[src/rtl/smg_pkg.sv]
// Shared definitions for the snake-game 7-segment display controller.
package smg_pkg;

    localparam int unsigned NumDigits = 3;

    // Per-digit blank patterns, bit i blanks digit i
    localparam logic [NumDigits-1:0] BlankAllOff = 3'b111;
    localparam logic [NumDigits-1:0] BlankIrView = 3'b100;
    localparam logic [NumDigits-1:0] BlankZero   = 3'b110;

    typedef enum logic [1:0] {
        StIdle,
        StLoad,
        StShift,
        StDone
    } conv_state_e;

    // Double-dabble correction: add 3 to every BCD nibble that is 5 or more
    function automatic logic [11:0] dd_adjust(input logic [11:0] v);
        logic [11:0] r;
        r = v;
        for (int i = 0; i < NumDigits; i++) begin
            if (v[4*i +: 4] >= 4'd5) begin
                r[4*i +: 4] = v[4*i +: 4] + 4'd3;
            end
        end
        return r;
    endfunction

    // Leading-zero blanking for a 3-digit BCD value; units always lit
    function automatic logic [NumDigits-1:0] lead_blank(input logic [11:0] v);
        logic [NumDigits-1:0] r;
        r    = '0;
        r[2] = (v[11:8] == 4'd0);
        r[1] = (v[11:4] == 8'd0);
        return r;
    endfunction

endpackage

[src/rtl/smg_bin2bcd.sv]
// Sequential 8-bit binary to 3-digit BCD converter (shift-add-3, one bit per cycle).
// done pulses in the final shift cycle; bcd carries the finished result during that cycle.
module smg_bin2bcd
    import smg_pkg::*;
(
    input  logic        clk,
    input  logic        rst_n,
    input  logic        start,
    input  logic [7:0]  din,
    output logic        busy,
    output logic        load,
    output logic        done,
    output logic [11:0] bcd
);

    conv_state_e state_q, state_d;
    logic [7:0]  sr_q, sr_d;
    logic [11:0] acc_q, acc_d;
    logic [2:0]  cnt_q, cnt_d;
    logic        busy_q, busy_d;
    logic [11:0] shifted;

    // Next-state logic for the conversion FSM and datapath
    always_comb begin
        state_d = state_q;
        sr_d    = sr_q;
        acc_d   = acc_q;
        cnt_d   = cnt_q;
        load    = 1'b0;
        done    = 1'b0;
        shifted = {dd_adjust(acc_q)[10:0], sr_q[7]};
        case (state_q)
            StIdle: begin
                if (start) begin
                    state_d = StLoad;
                end
            end
            StLoad: begin
                load    = 1'b1;
                sr_d    = din;
                acc_d   = '0;
                cnt_d   = '0;
                state_d = StShift;
            end
            StShift: begin
                acc_d = shifted;
                sr_d  = {sr_q[6:0], 1'b0};
                cnt_d = cnt_q + 3'd1;
                if (cnt_q == 3'd7) begin
                    done    = 1'b1;
                    state_d = StDone;
                end
            end
            StDone: begin
                state_d = StIdle;
            end
            default: begin
                state_d = StIdle;
            end
        endcase
        busy_d = (state_d == StLoad) || (state_d == StShift);
    end

    assign bcd  = shifted;
    assign busy = busy_q;

    // State and datapath registers
    always_ff @(posedge clk or negedge rst_n) begin
        if (!rst_n) begin
            state_q <= StIdle;
            sr_q    <= '0;
            acc_q   <= '0;
            cnt_q   <= '0;
            busy_q  <= 1'b0;
        end else begin
            state_q <= state_d;
            sr_q    <= sr_d;
            acc_q   <= acc_d;
            cnt_q   <= cnt_d;
            busy_q  <= busy_d;
        end
    end

endmodule

[src/rtl/smg_disp_ctrl.sv]
// Chooses what the three HEX digits show: decimal snake length, IR code overlay, blink.
module smg_disp_ctrl
    import smg_pkg::*;
#(
    parameter int unsigned IR_HOLD_CYC = 50_000_000,
    parameter int unsigned BLINK_CYC   = 12_500_000
) (
    input  logic                 clk,
    input  logic                 rst_n,
    input  logic [7:0]           snake_length,
    input  logic                 ir_valid,
    input  logic [7:0]           ir_data,
    input  logic                 game_over,
    output logic [3:0]           hex_in0,
    output logic [3:0]           hex_in1,
    output logic [3:0]           hex_in2,
    output logic [NumDigits-1:0] blank,
    output logic                 busy
);

    localparam int unsigned HoldW  = (IR_HOLD_CYC > 1) ? $clog2(IR_HOLD_CYC) : 1;
    localparam int unsigned BlinkW = (BLINK_CYC > 1) ? $clog2(BLINK_CYC) : 1;

    logic [7:0]           last_len_q;
    logic [11:0]          dec_q, dec_d;
    logic [7:0]           ir_q, ir_d;
    logic                 ovl_q, ovl_d;
    logic [HoldW-1:0]     hold_q, hold_d;
    logic [BlinkW-1:0]    blink_q, blink_d;
    logic                 phase_q, phase_d;
    logic [3:0]           h0_d, h1_d, h2_d;
    logic [NumDigits-1:0] bl_d;
    logic                 start, eng_load, eng_done;
    logic [11:0]          eng_bcd;

    // Reconvert whenever the length differs from the last captured operand
    assign start = (snake_length != last_len_q);

    smg_bin2bcd u_bin2bcd (
        .clk   (clk),
        .rst_n (rst_n),
        .start (start),
        .din   (snake_length),
        .busy  (busy),
        .load  (eng_load),
        .done  (eng_done),
        .bcd   (eng_bcd)
    );

    // Decimal result and IR overlay hold timer
    always_comb begin
        dec_d  = eng_done ? eng_bcd : dec_q;
        ir_d   = ir_q;
        ovl_d  = ovl_q;
        hold_d = hold_q;
        if (ir_valid) begin
            ir_d   = ir_data;
            ovl_d  = 1'b1;
            hold_d = HoldW'(IR_HOLD_CYC - 1);
        end else if (ovl_q) begin
            if (hold_q == '0) begin
                ovl_d = 1'b0;
            end else begin
                hold_d = hold_q - 1'b1;
            end
        end
    end

    // Blink phase; leaving game-over snaps straight back to the on phase
    always_comb begin
        blink_d = blink_q;
        phase_d = phase_q;
        if (!game_over) begin
            blink_d = '0;
            phase_d = 1'b1;
        end else if (blink_q == BlinkW'(BLINK_CYC - 1)) begin
            blink_d = '0;
            phase_d = ~phase_q;
        end else begin
            blink_d = blink_q + 1'b1;
        end
    end

    // Output mux built from next-state values so registered outputs track sources same-edge
    always_comb begin
        h2_d = dec_d[11:8];
        h1_d = dec_d[7:4];
        h0_d = dec_d[3:0];
        bl_d = lead_blank(dec_d);
        if (ovl_d) begin
            h2_d = 4'd0;
            h1_d = ir_d[7:4];
            h0_d = ir_d[3:0];
            bl_d = BlankIrView;
        end
        if (!phase_d) begin
            bl_d = BlankAllOff;
        end
    end

    // State and output registers
    always_ff @(posedge clk or negedge rst_n) begin
        if (!rst_n) begin
            last_len_q <= '0;
            dec_q      <= '0;
            ir_q       <= '0;
            ovl_q      <= 1'b0;
            hold_q     <= '0;
            blink_q    <= '0;
            phase_q    <= 1'b1;
            hex_in0    <= 4'd0;
            hex_in1    <= 4'd0;
            hex_in2    <= 4'd0;
            blank      <= BlankZero;
        end else begin
            if (eng_load) begin
                last_len_q <= snake_length;
            end
            dec_q   <= dec_d;
            ir_q    <= ir_d;
            ovl_q   <= ovl_d;
            hold_q  <= hold_d;
            blink_q <= blink_d;
            phase_q <= phase_d;
            hex_in0 <= h0_d;
            hex_in1 <= h1_d;
            hex_in2 <= h2_d;
            blank   <= bl_d;
        end
    end

endmodule

[config.mk]
export PLATFORM = asap7
export DESIGN_NAME = smg_disp_ctrl
export DESIGN_NICKNAME = d
export VERILOG_FILES = /design/src/rtl/smg_pkg.sv /design/src/rtl/smg_bin2bcd.sv /design/src/rtl/smg_disp_ctrl.sv
export SDC_FILE = /design/constraint.sdc
export NUM_CORES = 1
export LEC_CHECK = 0
export ABC_AREA = 1
export BUFFER_PORTS_ARGS = -buffer_cell BUFx2_ASAP7_75t_R
export CAP_MARGIN = 10
export CORE_ASPECT_RATIO = 1.5
export CORE_MARGIN = 1
export CORE_UTILIZATION = 30
export CORNER = TC
export DETAILED_ROUTE_END_ITERATION = 8
export RECOVER_POWER = 100
export SYNTH_ARGS = -nofsm -noshare
export SYNTH_HDL_FRONTEND = slang
export SYNTH_SLANG_ARGS = --single-unit
[constraint.sdc]
# times in ps, capacitances in fF
create_clock -name clk -period 750 [get_ports clk]
set_input_delay 112.5 -clock clk [delete_from_list [all_inputs] [get_ports clk]]
set_output_delay 112.5 -clock clk [all_outputs]
set_load 5 [all_outputs]
==> results of run 1 <==
-- area by class of cell --
cell class	count	area, um2
Sequential cell	121	45.9
Fill cell	1454	194
Inverter	106	4.69
Clock buffer	19	5.69
Clock inverter	13	2.16
Timing Repair Buffer	38	2.77
Tap cell	158	4.61
Multi-Input combinational cell	383	40.0
Tie cell	121	5.29
-- synthesized netlist by cell type, types with 6 or more instances --
cell type,instances,area [um2]
BUFx2,8,0.583
AO22x1,6,0.787
XNOR2x2,10,1.60
INVx1,101,4.42
BUFx6f,7,1.02
NOR2x2,6,0.875
AO221x1,7,1.02
OR3x1,7,0.612
AND2x2,25,2.19
NOR2x1,55,4.81
AOI21x1,27,3.15
OAI22x1,6,0.875
AO21x1,59,5.16
OA21x2,11,1.12
NAND2x2,7,1.02
NAND3x1,12,1.92
NOR3x1,7,1.12
DFFASRHQNx1,121,45.9
NAND2x1,54,4.72
XOR2x2,13,2.08
AND3x1,30,2.62
OAI21x1,24,2.80
-- cells by family after synthesis --
group                     count (synthesis)  share of synthesized area
and+or+nand+nor                         214                      0.225
AOI/OAI and AO/OA                       146                      0.169
buffers and inverters                   123                     0.0728
xor gates and xnor gates                 23                     0.0396
other                                     1                   0.000470
DFF                                     121                      0.493
-- registers in the layout, indices dropped and copies added, names as in the netlist, 2 cells and up --
signal             flops
blank                  3
blink_q               24
dec_q                 12
hex_in0                4
hex_in1                4
hex_in2                4
hold_q                26
ir_q                   8
last_len_q             8
u_bin2bcd.acc_q       12
u_bin2bcd.cnt_q        3
u_bin2bcd.sr_q         8
u_bin2bcd.state_q      2
-- worst min path at each step --
| stage | end | slack, ps | cells after the start |
|---|---|---|---|
| final | hold_q[25] | 56 | 1 |
| after global routing | ir_q[1] | 55 | 2 |
| after detailed placement | hold_q[25] | 57 | 1 |
| after CTS | last_len_q[0] | 54 | 1 |
| after global placement | hold_q[25] | 56 | 1 |
| after floorplan | hold_q[25] | 54 | 1 |
-- per-stage QoR --
| step | area (um2) | total power [mW] | cells | worst slack (ps) | hold slack [ps] |
|---|---|---|---|---|---|
| 2_1_floorplan | 98.3 | 0.375 | 748 | 449 | 54.5 |
| 3_3_place_gp | 104 | 0.398 | 926 | 256 | 55.6 |
| 3_5_place_dp | 104 | 0.399 | 927 | 311 | 56.6 |
| 4_1_cts | 112 | 0.677 | 959 | 308 | 53.7 |
| 5_1_grt | 111 | 0.692 | 959 | 150 | 54.6 |
| 6_report | 111 | 0.668 | 959 | 178 | 55.6 |
-- power by group through the flow --
stage	clock, mW	sequential (mW)	combinational, mW
after floorplan	0	0.222	0.153
after global placement	0	0.226	0.172
after detailed placement	0	0.226	0.172
after CTS	0.280	0.223	0.173
after global routing	0.286	0.225	0.180
final	0.275	0.223	0.170
-- per-layer routing --
| metal | share of wire | vias up | wire length, um |
|---|---|---|---|
| M3 | 0.54 | 173 | 861 |
| M2 | 0.37 | 3212 | 600 |
| M6 | 0 | 0 | 0 |
| M4 | 0.054 | 45 | 87 |
| M5 | 0.032 | 0 | 51 |
| M1 | - | 2221 | - |
| M7 | 0 | - | 0 |
-- placed cells by master (no fill, tap or decap), drive strengths merged --
cell         n
DFFASRHQN  121
TIEHI      121
INV        115
NOR2        61
NAND2       61
AO21        60
BUF         57
AND3        30
AOI21       27
AND2        25
OAI21       24
XOR2        13
NAND3       12
OA21        11
XNOR2       10
OR3          7
NOR3         7
AO221        7
OAI22        6
AO22         6
OR4          4
OR2          4
AO32         4
CKINVDC      4
AND4         3
AO31         1
==> impl_metrics.tcl, run 1 <==
set metrics [dict create \
    outcome "complete, no violations" \
    postSynth.asyncResetShare 1.00 \
    ff2ff_path_depth 9 \
    drcViolationCount 0 \
    track_usage 0.0530 \
    post-route-util 0.364 \
    hold_class "reg2reg" \
    crit_path_end_kind "flip-flop" \
    routedWlPerCell_um 1.67 \
    fp.dieH_um 23.6 \
    start_util 0.305 \
    fp.dieArea_um2 386 \
    skew_ps 7.58 \
    synth_flop_cell "DFFASRHQNx1" \
    drt-vias-per-instance 5.89 \
    clock-sinks 121 \
    clock_path_buffers 2 \
    grt_max_degree 53 \
    maxCapViolations 0 \
    max_stage_delay_ps 148 \
    cpLargestDelayFamily "simple AND/OR/NAND/NOR gates" \
    port_buffers 35 \
    startpoint "hold_q[0]" \
    critical_path.reg2reg.endpoint "hex_in0[2]" \
    wl_mm 1.60 \
    die_x_um 16.4 \
    area_growth_syn_to_layout_pct 19.4 \
    r2r_setup_slack_ps 178 \
    syn-instance-count 628 \
    drt-pass1-iter-count 3 \
    worst_pin_slew_ps 258 \
    power.switching_mw 0.228 \
    cts-root-buf "BUFx8" \
    drive_above_1_share 0.180 \
    path_depth 9 \
    synth_cell_types 34 \
    rsz0062_at_grt "no" \
    grt_pass1_vias 5298 \
    synth_seq_area_share 0.493 \
    fmax_ghz 1.75 \
    post-route-period-util 0.762 \
    path_max_fanout 23 \
    clockPowerShare 0.412 \
    numCtsBuffers 17 \
    critPathBufInv 1 \
    worst_path_max_delay_cell "INVx1" \
    ys_ff_latch 121 \
    num_vias 5651 \
    start_kind "flip-flop" \
    grt_busiest_layer "M3" \
    timing.rr.start "hold_q[0]" \
    finalSetupViolCount 0 \
    synth.avg_cell_area_um2 0.148 \
    path_class "reg2reg" \
    fp.coreArea_um2 305 \
    hpwlAfterDp_mm 1.15 \
    yosys_warnings 1 \
    p_seq_frac 0.334 \
    drt.antenna.violating_nets 0 \
    num_antenna_cells 0 \
    worstPathCellList "NAND2x1, NOR2x2, NAND2x1, NOR2x2, AOI21x1, NOR2x1, INVx1, AND2x2, AO21x1" \
    hold_viol 0 \
    netlist_area_um2 93.1 \
    grt_first_pass_wirelength_mm 2.58 \
    vdd_drop_max_mv 2.21 \
    post-route-min-period_ps 572 \
    endpoint "hex_in0[2]" \
    combPwrFrac 0.255 \
    h-tree-depth 4 \
    grt_use_m3 0.113 \
    arrival_ps 629 \
    first_iter_violations 94 \
    fin_setup_tns_ps 0 \
    use_m4 0.0156 \
    crit_required_ps 808 \
    insertion_delay_ps 80 \
    postCtsSetupBuffers 0 \
    num_rows 79 \
    cts_tree "done" \
    use_m2 0.107 \
    slew_violations 0 \
    hold_start "hold_q[25]" \
    holdBufCountCts 0 \
    p_per_area_nw_per_um2 6010 \
    slew_headroom 0.193 \
    ios 36 \
    internal_power_mw 0.440 \
    switching_share 0.341 \
    grt-ovfl-total 0 \
    power_leakage_nw 74.4 \
    cts-resized-gates 0 \
    clkTransAtPathRegs_ps 13 \
    gp_congestion 0.530 \
    nNetsFinal 808 \
]
No activity file was read; power rests on OpenSTA's default activity.
==> run 2: changes to the inputs <==
==> constraint.sdc (replaced) <==
# times in ps, capacitances in fF
create_clock -name clk -period 570 [get_ports clk]
set_input_delay 85.5 -clock clk [delete_from_list [all_inputs] [get_ports clk]]
set_output_delay 85.5 -clock clk [all_outputs]
set_load 5 [all_outputs]
==> run 2 against run 1 <==
Net effect:
- sequential share of layout area increased by 0.36 points
- combinational power increased by 32%
- total power increased by 31%
- largest cell class unchanged
- non-clock buffer count unchanged
- sequential power increased by 32%
==> impl_metrics.tcl, run 2 (synthesized netlist as in run 1, its figures left out) <==
set metrics [dict create \
    drt-pass1-iter-count 4 \
    finalSetupViolCount 0 \
    m2_length_um 619 \
    grt_max_degree 61 \
    insertion_delay_ps 79 \
    arrival_ps 503 \
    drive_above_1_share 0.180 \
    wl_mm 1.61 \
    fp.coreArea_um2 305 \
    most-common-layout-cells "DFFASRHQNx1, TIEHIx1, INVx1" \
    cts-root-buf "BUFx8" \
    reg_top3 "hold_q (26), blink_q (24)" \
    hpwlAfterDp_mm 1.17 \
    gp_congestion 0.533 \
    hold_class "in2reg" \
    maxCapViolations 0 \
    skew_ps 6.50 \
    place_ws_ps 174 \
    worst_pin_slew_ps 294 \
    ios 36 \
    fin_setup_tns_ps 0 \
    first_iter_violations 142 \
    drcViolationCount 0 \
    path_class "reg2reg" \
    fmax_ghz 2.23 \
    postCtsSetupBuffers 0 \
    start_kind "flip-flop" \
    port_buffers 35 \
    clock-sinks 121 \
    h-tree-depth 4 \
    p_per_area_nw_per_um2 7930 \
    post-route-period-util 0.785 \
    grt_first_pass_wirelength_mm 2.63 \
    route.m4.wl_um 84 \
    die_x_um 16.4 \
    clock_path_buffers 2 \
    num_vias 5600 \
    max_flop_register "hold_q" \
    outcome "complete, no violations" \
    setup_ws_ps 122 \
    clkTransAtPathRegs_ps 12 \
    fp.dieH_um 23.6 \
    rsz0062_at_grt "no" \
    cts-resized-gates 0 \
    drt-vias-per-instance 5.85 \
    num_antenna_cells 0 \
    finalPower_mw 0.874 \
    start_util 0.305 \
    track_usage 0.0537 \
    routed-wl-m3_um 858 \
    routedWlPerCell_um 1.68 \
    hold_viol 0 \
    slew_violations 0 \
    cts_tree "done" \
    num_rows 79 \
    post-route-min-period_ps 448 \
    grt-ovfl-total 0 \
    slew_headroom 0.0820 \
    crit_required_ps 626 \
    fp.dieArea_um2 386 \
    largest_reg_flops 26 \
    drt.antenna.violating_nets 0 \
    grt_pass1_vias 5355 \
    ff2ff_path_depth 8 \
    crit_path_end_kind "flip-flop" \
    power_leakage_nw 74.4 \
    numCtsBuffers 17 \
    path_max_fanout 17 \
    n_fill_cell 1508 \
    hold_slack_ps 32.3 \
    holdBufCountCts 0 \
    vdd_drop_max_mv 2.69 \
    min_path_cells 2 \
    area_growth_syn_to_layout_pct 18.4 \
    nNetsFinal 808 \
]
run 2: changes by cell type in the layout (fill, tap and decap cells not counted), moves of 3 or more:
cell	before	now
CKINVDCx5p33	3	0
INVx1	104	101
INVx4	1	6
INVx5	5	1
run 2: worst max-delay path, cell delays in order, from the launching register on:
cell         delay (ps)
DFFASRHQNx1          87
NOR2x1               74
INVx4                34
NOR2x1               86
INVx3                45
AND2x2               34
AO21x1               28
NOR2x1               14
AO21x1               19
run 2: final cells by class:
class                           count  area (um2)  share of cell area
Clock inverter                      9       0.787             0.00715
Inverter                          106        4.80              0.0435
Clock buffer                       21        6.07              0.0551
Sequential cell                   121        45.9               0.416
Tie cell                          121        5.29              0.0480
Tap cell                          158        4.61              0.0418
Multi-Input combinational cell    383        40.0               0.363
Timing Repair Buffer               38        2.77              0.0251
run 2: worst paths after layout:
kind	from	to	slack (ps)
max	u_bin2bcd.state_q[1]	hex_in0[1]	122
min	ir_data[6]	ir_q[6]	32
max reg2reg	u_bin2bcd.state_q[1]	hex_in0[1]	122
min reg2reg	u_bin2bcd.acc_q[10]	u_bin2bcd.acc_q[10]	56
max in group asynchronous	rst_n	hold_q[10]	332
min in group asynchronous	rst_n	u_bin2bcd.sr_q[2]	56
run 2: per-layer routing:
layer,up-vias,GRT usage,share of wire
M1,2219,-,-
M2,3190,0.115,0.39
M3,156,0.113,0.53
M4,35,0.0136,0.052
M5,0,0.0206,0.027
M6,0,0,0
M7,-,0,0
run 2: through the flow:
step | cell area, um2 | instances | util
global route | 110 | 957 | 0.361
detailed placement | 104 | 927 | 0.340
CTS | 111 | 957 | 0.362
floorplan | 98.3 | 748 | -
global placement | 104 | 927 | 0.340
finish | 110 | 957 | 0.361
run 2: power by group:
part	total [mW]	leakage, nW	switching (mW)	internal (mW)
sequential	0.294	20.0	0.0321	0.262
clock	0.355	10.4	0.124	0.231
combinational	0.224	44.0	0.131	0.0932
